--- src/rtl/ultrasonic_ranger.sv ---
// Round-robin multi-channel ultrasonic ranger: fires one sensor at a time, times the echo pulse,
// and keeps a per-channel near-obstacle flag with hysteresis.
module ultrasonic_ranger #(
  parameter int unsigned CHANNELS       = 2,
  parameter int unsigned WIDTH          = 22,
  parameter int unsigned TRIG_CYCLES    = 500,
  parameter int unsigned TIMEOUT_CYCLES = 1900000,
  parameter int unsigned NEAR_THRESH    = 55000,
  parameter int unsigned HYST           = 2000,
  parameter int unsigned GAP_CYCLES     = 3000000
) (
  input  logic                fpgaclk,
  input  logic                reset_n,
  input  logic                enable,
  input  logic [CHANNELS-1:0] echo,
  output logic [CHANNELS-1:0] trigger,
  output logic [CHANNELS-1:0] obstacle,
  output logic [WIDTH-1:0]    width_out,
  output logic [2:0]          width_ch,
  output logic                width_valid,
  output logic                timeout_err
);

  localparam int unsigned ChW  = (CHANNELS > 1) ? $clog2(CHANNELS) : 1;
  // One counter serves trigger, echo and gap timing, so it must hold the longest interval.
  localparam int unsigned CntW = (WIDTH > 32) ? WIDTH : 32;

  localparam logic [CntW-1:0]  TrigLast   = CntW'(TRIG_CYCLES - 1);
  localparam logic [CntW-1:0]  TimeoutCnt = CntW'(TIMEOUT_CYCLES);
  localparam logic [CntW-1:0]  GapLast    = CntW'(GAP_CYCLES - 1);
  localparam logic [WIDTH-1:0] TimeoutW   = WIDTH'(TIMEOUT_CYCLES);
  localparam logic [WIDTH-1:0] NearW      = WIDTH'(NEAR_THRESH);
  localparam logic [WIDTH-1:0] ReleaseW   = WIDTH'(NEAR_THRESH + HYST);
  localparam logic [ChW-1:0]   ChLast     = ChW'(CHANNELS - 1);

  typedef enum logic [2:0] {StIdle, StTrig, StWaitRise, StMeasure, StGap} state_e;

  state_e              state_q, state_d;
  logic [CntW-1:0]     cnt_q, cnt_d, cnt_inc;
  logic [ChW-1:0]      ch_q, ch_d;
  logic [CHANNELS-1:0] echo_s1_q, echo_s2_q;
  logic [CHANNELS-1:0] trigger_q, trigger_d;
  logic [CHANNELS-1:0] obstacle_q, obstacle_d;
  logic [WIDTH-1:0]    width_q, width_d;
  logic [2:0]          width_ch_q, width_ch_d;
  logic                valid_q, valid_d;
  logic                terr_q, terr_d;
  logic                echo_cur, meas_done, meas_to;

  assign cnt_inc  = cnt_q + CntW'(1);
  assign echo_cur = echo_s2_q[ch_q];

  always_comb begin
    state_d    = state_q;
    cnt_d      = cnt_q;
    ch_d       = ch_q;
    obstacle_d = obstacle_q;
    width_d    = width_q;
    width_ch_d = width_ch_q;
    valid_d    = 1'b0;
    terr_d     = 1'b0;
    meas_done  = 1'b0;
    meas_to    = 1'b0;

    unique case (state_q)
      StIdle: begin
        if (enable) begin
          state_d = StTrig;
          cnt_d   = '0;
        end
      end
      StTrig: begin
        if (cnt_q == TrigLast) begin
          state_d = StWaitRise;
          cnt_d   = '0;
        end else begin
          cnt_d = cnt_inc;
        end
      end
      StWaitRise: begin
        if (echo_cur) begin
          state_d = StMeasure;
          cnt_d   = CntW'(1);
        end else if (cnt_inc == TimeoutCnt) begin
          meas_done = 1'b1;
          meas_to   = 1'b1;
        end else begin
          cnt_d = cnt_inc;
        end
      end
      StMeasure: begin
        if (!echo_cur) begin
          meas_done = 1'b1;
        end else if (cnt_q == TimeoutCnt) begin
          meas_done = 1'b1;
          meas_to   = 1'b1;
        end else begin
          cnt_d = cnt_inc;
        end
      end
      StGap: begin
        if (cnt_q == GapLast) begin
          state_d = StIdle;
          ch_d    = (ch_q == ChLast) ? '0 : ch_q + ChW'(1);
        end else begin
          cnt_d = cnt_inc;
        end
      end
      default: state_d = StIdle;
    endcase

    // Result publication happens on the transition into the gap.
    if (meas_done) begin
      state_d    = StGap;
      cnt_d      = '0;
      valid_d    = 1'b1;
      terr_d     = meas_to;
      width_d    = meas_to ? TimeoutW : WIDTH'(cnt_q);
      width_ch_d = 3'(ch_q);
      if (meas_to) begin
        obstacle_d[ch_q] = 1'b0;
      end else if (width_d < NearW) begin
        obstacle_d[ch_q] = 1'b1;
      end else if (width_d >= ReleaseW) begin
        obstacle_d[ch_q] = 1'b0;
      end
    end

    trigger_d = (state_d == StTrig) ? (CHANNELS'(1) << ch_q) : '0;
  end

  always_ff @(posedge fpgaclk or negedge reset_n) begin
    if (!reset_n) begin
      state_q    <= StIdle;
      cnt_q      <= '0;
      ch_q       <= '0;
      echo_s1_q  <= '0;
      echo_s2_q  <= '0;
      trigger_q  <= '0;
      obstacle_q <= '0;
      width_q    <= '0;
      width_ch_q <= '0;
      valid_q    <= 1'b0;
      terr_q     <= 1'b0;
    end else begin
      state_q    <= state_d;
      cnt_q      <= cnt_d;
      ch_q       <= ch_d;
      echo_s1_q  <= echo;
      echo_s2_q  <= echo_s1_q;
      trigger_q  <= trigger_d;
      obstacle_q <= obstacle_d;
      width_q    <= width_d;
      width_ch_q <= width_ch_d;
      valid_q    <= valid_d;
      terr_q     <= terr_d;
    end
  end

  assign trigger     = trigger_q;
  assign obstacle    = obstacle_q;
  assign width_out   = width_q;
  assign width_ch    = width_ch_q;
  assign width_valid = valid_q;
  assign timeout_err = terr_q;

endmodule

--- config.mk ---
export PLATFORM = ihp-sg13g2
export DESIGN_NAME = ultrasonic_ranger
export DESIGN_NICKNAME = d
export VERILOG_FILES = /design/src/rtl/ultrasonic_ranger.sv
export SDC_FILE = /design/constraint.sdc
export NUM_CORES = 1
export LEC_CHECK = 0
export BUFFER_PORTS_ARGS = -buffer_cell sg13g2_buf_2
export CAP_MARGIN = 20
export CORE_MARGIN = 20
export CORE_UTILIZATION = 62
export CTS_CLUSTER_SIZE = 8
export DETAILED_ROUTE_END_ITERATION = 7
export HOLD_SLACK_MARGIN = 0.03
export PLACE_DENSITY = 0.84
export SLEW_MARGIN = 20
export SYNTH_ARGS = -nofsm -noshare
export SYNTH_HDL_FRONTEND = slang
export SYNTH_SLANG_ARGS = --single-unit
--- constraint.sdc ---
create_clock -name fpgaclk -period 5.45 [get_ports fpgaclk]
set_clock_uncertainty 0.05 [all_clocks]
set_input_delay 0.8175 -clock fpgaclk [delete_from_list [all_inputs] [get_ports fpgaclk]]
set_output_delay 0.8175 -clock fpgaclk [all_outputs]
set_load 0.03 [all_outputs]
# Yosys cells after proc, flatten, opt, wreduce, memory -nomap -nowiden
# Index checks and enable logic that the tools add are counted.
# word_totals
wordCells	76
in_bits	5
regBits	69
output_inout_bits	31
# op_classes
add_sub_neg	2
order_cmp	4
bitwise	3
n_eq_ne	14
n_reduce_logical	7
n_mux	34
shifts	1
# ops
op	count
2-to-1 mux 32 bit	8
one-hot mux 32 bit (5 select lines)	1
== test 32 x 21 -> 1 bit, second input constant	2
adder 32 x 1 -> 32 bit, second input constant	1
== test 32 x 22 -> 1 bit, second input constant	1
== test 32 x 9 -> 1 bit, second input constant	1
greater-or-equal comparator 22 x 16 -> 1 bit, second input constant	1
< comparator 22 x 16 -> 1 bit, second input constant	1
2-to-1 mux 22 bit	1
2-to-1 mux 3 bit	5
one-hot mux 3 bit (5 select lines)	1
!= test 3 bit, second input constant	4
2-to-1 mux 1 bit	11
2-to-1 mux 2 bit	4
== test 3 x 1 -> 1 bit, second input constant	2
== test 3 x 2 -> 1 bit, second input constant	2
AND reduction 6 bit	1
nonzero test 6 bit	1
!= test 4 bit, second input constant	1
one-hot mux 1 bit (2 select lines)	2
AND reduction 2 bit	2
== test 3 bit, second input constant	1
logical NOT 3 bit	1
nonzero test 3 bit	1
9 further kinds	9

# Logic depth before layout (Yosys ltp)
# Gate-level depths: netlist of run 1.
# depth
ltp_word	10
mapped_depth	12

# Worst setup path after synthesis of run 1
# No wires, ideal clock.
# synth_path
path_kind	flip-flop to flip-flop
startpoint	register cnt_q[0]
endpoint	register width_q[10] (netlist: width_out[10])
period_less_slack_ns	1.762
path_slack_ns	3.688
stages_incl_launch_ff	13
setup_time_ns	0.122
n_path_buf	5
arrival_ns	1.590
path_cell_list	dfrbpq_1 -> buf_16 -> nand3_1 -> buf_4 -> or4_1 -> or4_1 -> a221oi_1 -> a22oi_1 -> buf_4 -> nand2b_2 -> buf_8 -> buf_8 -> mux2_1
# synth_via
elab_chain_len	6
elab_cells_between_ends	11
# synth_rtl
element	line	source
start, declared	39	logic [CntW-1:0] cnt_q, cnt_d, cnt_inc;
start signal, assigned	147	cnt_q <= cnt_d;
adder 32 x 1 -> 32 bit	50	assign cnt_inc = cnt_q + CntW'(1);
== test 32 x 21 -> 1 bit	84	end else if (cnt_inc == TimeoutCnt) begin
2-to-1 mux 1 bit	84	
2-to-1 mux 1 bit	81	if (echo_cur) begin
one-hot mux 1 bit (2 select lines)	65	unique case (state_q)
2-to-1 mux 22 bit	118	width_d = meas_to ? TimeoutW : WIDTH'(cnt_q);
end signal, assigned	153	width_q <= width_d;
end, declared	44	logic [WIDTH-1:0] width_q, width_d;
# Several ways; a longest one is shown, not always the timed one.
# A chain may end at the register's enable or synchronous reset.

# Worst setup path in the final report of run 1
# layout_path
startpoint	register cnt_q[2]
endpoint	register width_q[20] (netlist: width_out[20])
# The elaborated chain is that of the path after synthesis.

==> results of run 1 <==
-- worst max-delay path, stage by stage, from the launching register on --
cell and delay [ps]:
dfrbpq_1 270, nand3_1 290, nor4_1 390, nand2_1 160, a221oi_1 240, a22oi_1 290
nand2b_2 160, buf_1 180, buf_1 240, mux2_1 210
-- sequential cells by signal, summed over array words and instances (netlist names) --
register     count
timeout_err      1
state_q          3
trigger          2
cnt_q           32
echo_s2_q        2
width_ch         1
obstacle         2
ch_q             1
width_out       22
width_valid      1
echo_s1_q        2
-- kinds of logic (layout without fill, tap and decap cells) --
group / count (synthesis) / after routing
DFF: 69 / 69
AOI/OAI and AO/OA: 93 / 93
muxes: 18 / 18
xor gates and xnor gates: 4 / 4
and+or+nand+nor: 182 / 182
other: 1 / 2
buffers and inverters: 78 / 124
-- worst max path at each step --
stage	start	end	slack (ps)	depth (start not counted)
6_report	cnt_q[2]	width_out[20]	2850	9
5_1_grt	cnt_q[4]	cnt_q[17]	2680	10
4_1_cts	cnt_q[4]	width_out[20]	2930	9
3_5_place_dp	cnt_q[4]	width_out[14]	2970	9
3_3_place_gp	cnt_q[4]	width_out[14]	3040	9
2_1_floorplan	cnt_q[0]	width_out[10]	3690	12
-- power groups by stage --
stage / Sequential [mW] / Clock (mW) / Combinational, mW
2_1_floorplan: 0.749 / 0 / 0.144
3_3_place_gp: 0.765 / 0 / 0.107
3_5_place_dp: 0.766 / 0 / 0.110
4_1_cts: 0.759 / 0.375 / 0.112
5_1_grt: 0.763 / 0.396 / 0.124
6_report: 0.760 / 0.369 / 0.114
-- cell usage after synthesis --
library cell  count  area share [%]
buf_16            1            0.62
buf_1            12             1.2
nor3_1           15             1.8
buf_4            12             2.4
xnor2_1           3            0.59
nor4_1           16             2.4
a22oi_1           3            0.44
or3_1             5            0.86
nand2b_1         13             1.6
buf_2             7            0.86
a21o_1           21             3.6
xor2_1            1            0.20
nand3_1          22             2.7
a221oi_1          3            0.59
and3_1            4            0.69
tielo             1           0.099
nor4_2            1            0.30
nor2b_1           9             1.1
nand3b_1          1            0.17
and2_1            6            0.74
and4_1            1            0.20
dfrbpq_1         69              46
nand2_2           2            0.30
a21oi_1          33             4.1
inv_1            29             2.1
mux2_1           18             4.4
or4_1             7             1.4
nand2_1          33             3.3
nor2_1           19             1.9
nand4_1          17             2.5
or2_1            10             1.2
nand2b_2          1            0.20
o21ai_1          33             4.1
buf_8            17             5.4
-- area by class of cell --
cell class                 count  area [um^2]  area share, %
tie                            2        14.52         0.1911
sequential                    69         3380          44.51
clock buffer                  17        391.9          5.160
clock inverter                11        59.88         0.7883
multi-input combinational    297         3045          40.09
timing repair buffer          67        546.1          7.191
inverter                      29        157.9          2.078
-- per-layer routing --
metal | global-route usage [%] | vias to the layer above | wire length [um]
Metal4 | 0.1902 | 2 | 812
Metal3 | 12.58 | 143 | 5658
Metal1 | - | 1679 | -
Metal5 | 0 | - | 4
Metal2 | 21.83 | 1563 | 6618
-- per-stage QoR --
| stage | utilization [%] | instances | area (um^2) | power [mW] |
|---|---|---|---|---|
| CTS | 66.15 | 492 | 7595 | 1.246 |
| floorplan | - | 446 | 7368 | 0.8928 |
| finish | 66.15 | 492 | 7595 | 1.243 |
| global placement | 62.22 | 464 | 7143 | 0.8718 |
| global route | 66.15 | 492 | 7595 | 1.283 |
| detailed placement | 62.22 | 464 | 7143 | 0.8763 |
==> flow_metrics.env, run 1 <==
export IMPL_status="complete, but fails checks"
export IMPL_violations="fanout limit"
export IMPL_cts_buffers=17
export IMPL_dr_pass1_iters=4
export IMPL_grt_pass1_vias=3249
export IMPL_min_to="echo_s2_q[0]"
export IMPL_cp_end_kind="flip-flop"
export IMPL_worst_pin_slew_ps=487.9
export IMPL_holdWs_ps=144.5
export IMPL_avgSynthCellArea_um2=16.54
export IMPL_vias=3387
export IMPL_r2r_start="cnt_q[2]"
export IMPL_clockBufferDepth=2
export IMPL_syn_area_um2=7361
export IMPL_area_delta_synth_final_pct=3.180
export IMPL_dr_first_iter_drc_count=374
export IMPL_postRouteAntennaNets=0
export IMPL_root_buffer="buf_4"
export IMPL_leakage_nw=286.1
export IMPL_fmax_mhz=384.5
export IMPL_grt_max_degree=17
export IMPL_grt_pass1_wl_um=20740
export IMPL_netlist_instances=445
export IMPL_p_int_mw=0.9981
export IMPL_num_tap_cells=0
export IMPL_rsz0062_at_grt="false"
export IMPL_die_w_um=149.0
export IMPL_min_period_over_period_pct=47.72
export IMPL_rows=28
export IMPL_postCtsHoldBufs=0
export IMPL_cap_violations=0
export IMPL_path_clk_slew_ps=30
export IMPL_core_area_um2=11480
export IMPL_sequentialPowerShare_pct=61.2
export IMPL_r2r_end="width_out[20]"
export IMPL_setup_viol_count_final=0
export IMPL_fillCellCount=558
export IMPL_antenna_found_initial=0
export IMPL_ios=36
export IMPL_path_max_fanout=8
export IMPL_synth_compound_area_share_pct=12.79
export IMPL_io_buffers=33
export IMPL_finalHoldViolCount=0
export IMPL_route_detailed_drc=0
export IMPL_cts_resized=0
export IMPL_cts_sinks=69
export IMPL_mostFrequentLayoutCells="dfrbpq_1 (69), inv_1 (40), buf_1 (34)"
export IMPL_critPathLaunchType="flip-flop"
export IMPL_power_clock_fraction_pct=29.7
export IMPL_min_path_type="reg2reg"
export IMPL_relSlewSlack_pct=80.54
export IMPL_crit_type="reg2reg"
export IMPL_pwr_share_comb_pct=9.2
export IMPL_seq_area_frac_synth_pct=45.92
export IMPL_grt_overflow_total=0
export IMPL_peakVddDrop_uv=1346
export IMPL_routabilityCongestion=0.4769
export IMPL_htree_levels=4
export IMPL_start_util_pct=64.11
export IMPL_worstRegToRegCells=9
export IMPL_setup_ws_ps=2849
export IMPL_p_sw_share_pct=19.68
export IMPL_ys_ff_latch=69
export IMPL_diodes=0
export IMPL_hold_depth=0
export IMPL_synthXorXnorAreaFrac_pct=0.7888
export IMPL_slew_violations=0
export IMPL_post_cts_setup_buffer_count=0
export IMPL_post_place_ws_ps=2970
export IMPL_die_h_um=149.0
export IMPL_finalCriticalPeriod_ps=2601
export IMPL_drive_gt1_share_pct=10.98
export IMPL_fin_setup_tns_ps=0
export IMPL_crit_required_ps=5610
export IMPL_cp_arrival_ps=2760
export IMPL_dieArea_um2=22190
export IMPL_track_usage_pct=8.360
export IMPL_ys_types=34
export IMPL_yosys_area_share_simple_pct=23.34
export IMPL_power_density_nw_per_um2=163.7
export IMPL_muxShareOfSynthArea_pct=4.437
export IMPL_final_common_cell="dfrbpq_1"
export IMPL_power_switching_mw=0.2446
export IMPL_totalWireLength_um=13090
export IMPL_wl_per_cell_um=26.61
export IMPL_hp_start="echo_s1_q[0]"
export IMPL_yosys_warnings=1
export IMPL_clk_latency_ps=340
export IMPL_fin_nets=488
export IMPL_via_per_inst=6.884
export IMPL_hpwl_um=9719
export IMPL_r2r_slack_ps=2850
export IMPL_drv_fanout=1
export IMPL_cts_tree="done"
export IMPL_synth_comb_area_leader="simple AND/OR/NAND/NOR gates"
Note: power is estimated with default switching activity, not from simulation.
==> run 2: changes to the inputs <==
Settings changed: CORE_UTILIZATION 62 to 60, PLACE_DENSITY 0.84 to 0.82.
Clock period 5.45 ns to 2.42 ns, I/O delays scaled along.
==> run 2 against run 1 <==
The flow still finishes with violations (fanout limit). Via count shrank 0.94%. Combinational power grew 130%. Non-clock buffer count grew 14. Final cell count grew 2.8%. Clock-buffer cell count is the same. Power grew 130%. Sequential share of layout area shrank 0.67 points. Largest power group unchanged. Highest routed layer unchanged.
==> flow_metrics.env, run 2 (synthesized netlist as in run 1, its figures left out) <==
export IMPL_clk_latency_ps=340
export IMPL_ios=36
export IMPL_start_util_pct=63.00
export IMPL_post_cts_setup_buffer_count=0
export IMPL_final_common_cell="dfrbpq_1"
export IMPL_cts_tree="done"
export IMPL_postRouteAntennaNets=0
export IMPL_status="complete, but fails checks"
export IMPL_path_max_fanout=7
export IMPL_hp_start="echo[0]"
export IMPL_r2r_start="cnt_q[2]"
export IMPL_setup_viol_count_final=0
export IMPL_slowest_delay_ps=320
export IMPL_rsz0062_at_grt="false"
export IMPL_routabilityCongestion=0.4878
export IMPL_fin_nets=502
export IMPL_root_buffer="buf_4"
export IMPL_route_detailed_drc=0
export IMPL_vias=3355
export IMPL_drive_gt1_share_pct=11.66
export IMPL_peakVddDrop_uv=5238
export IMPL_htree_levels=4
export IMPL_path_buf_inv=1
export IMPL_track_usage_pct=8.245
export IMPL_setup_ws_ps=124.4
export IMPL_min_period_over_period_pct=94.86
export IMPL_die_h_um=150.8
export IMPL_crit_chain="nand3_1 -> or4_1 -> or4_1 -> a221oi_1 -> a22oi_1 -> o21ai_1 -> buf_1 -> o21ai_1 -> a21o_1"
export IMPL_hpwl_um=10170
export IMPL_worst_pin_slew_ps=368.9
export IMPL_postCtsHoldBufs=0
export IMPL_cap_violations=0
export IMPL_clockBufferDepth=2
export IMPL_cts_buffers=17
export IMPL_fmax_mhz=435.6
export IMPL_relSlewSlack_pct=85.29
export IMPL_dpl_instance_area_um2=7238
export IMPL_cts_sinks=69
export IMPL_diodes=0
export IMPL_regMostFlops="cnt_q"
export IMPL_antenna_found_initial=0
export IMPL_fillCellCount=577
export IMPL_grt_pass1_vias=3293
export IMPL_r2r_end="cnt_q[6]"
export IMPL_final_area_um2=7711
export IMPL_mostFrequentLayoutCells="dfrbpq_1 (69), buf_1 (43), inv_1 (40)"
export IMPL_rows=28
export IMPL_power_total_mw=2.822
export IMPL_grt_pass1_wl_um=20710
export IMPL_io_buffers=33
export IMPL_cp_arrival_ps=2470
export IMPL_via_per_inst=6.630
export IMPL_wl_per_cell_um=26.28
export IMPL_fin_setup_tns_ps=0
export IMPL_crit_type="reg2reg"
export IMPL_slew_violations=0
export IMPL_drv_fanout=1
export IMPL_crit_cells=9
export IMPL_totalWireLength_um=13300
export IMPL_num_tap_cells=0
export IMPL_min_path_type="in2reg"
export IMPL_grt_max_degree=17
export IMPL_finalCriticalPeriod_ps=2296
export IMPL_worstRegToRegCells=9
export IMPL_finalHoldViolCount=0
export IMPL_violations="fanout limit"
export IMPL_critPathCapture="cnt_q[6]"
export IMPL_crit_required_ps=2600
export IMPL_die_w_um=150.8
export IMPL_path_clk_slew_ps=30
export IMPL_dr_first_iter_drc_count=218
export IMPL_dr_pass1_iters=5
export IMPL_r2r_slack_ps=120
export IMPL_cpLargestDelayFamily="compound AO/OA/AOI/OAI gates"
export IMPL_largest_reg_flops=32
export IMPL_startpoint="cnt_q[2]"
export IMPL_post_place_ws_ps=208.1
export IMPL_cts_resized=0
export IMPL_grt_overflow_total=0
export IMPL_dieArea_um2=22730
export IMPL_critPathLaunchType="flip-flop"
export IMPL_leakage_nw=289.7
export IMPL_cp_end_kind="flip-flop"
export IMPL_core_area_um2=11680
export IMPL_power_density_nw_per_um2=366.0
export IMPL_slowest_stage="or4_1"
export IMPL_area_delta_synth_final_pct=4.757
[run 2: cell count changes in the layout (fill, tap and decap cells not counted), sizes merged]
cell,before,now
buf,84,98
[run 2: where the power goes]
part	switching [mW]	total (mW)	internal [mW]
clock	0.332	0.845	0.512
combinational	0.163	0.264	0.101
sequential	0.0726	1.71	1.64
total	0.567	2.82	2.25
[run 2: layout make-up]
cell class	count	area (um^2)	share of cell area, %
Sequential cell	69	3380	43.84
Multi-Input combinational cell	297	3045	39.48
Timing Repair Buffer	81	662.3	8.588
Clock buffer	17	391.9	5.082
Inverter	29	157.9	2.047
Clock inverter	11	59.88	0.7765
Tie cell	2	14.52	0.1882
[run 2: stage by stage]
stage          hold slack [ps]  instances  utilization [%]
6_report                 61.74        506            65.99
5_1_grt                  36.67        506            65.99
4_1_cts                  54.34        504            65.81
3_5_place_dp             136.1        476            61.94
3_3_place_gp             134.2        476            61.94
2_1_floorplan            133.6        446                -
[run 2: metal layers]
metal   global-route usage [%]  share of wire (%)  routed length, um  up-vias
Metal1                       -                  -                  -     1699
Metal2                   20.95                 50               6684     1501
Metal3                   12.43                 43               5697      147
Metal4                  0.5572                6.5                868        8
Metal5                 0.09639               0.36                 48        -
[run 2: worst min path at each step]
stage,cells after the start,to,slack (ps)
after global routing,1,echo_s1_q[0],40
after floorplan,0,echo_s2_q[0],130
final,1,echo_s1_q[0],60
after detailed placement,0,echo_s2_q[1],140
after CTS,1,echo_s1_q[0],50
after global placement,0,echo_s2_q[0],130
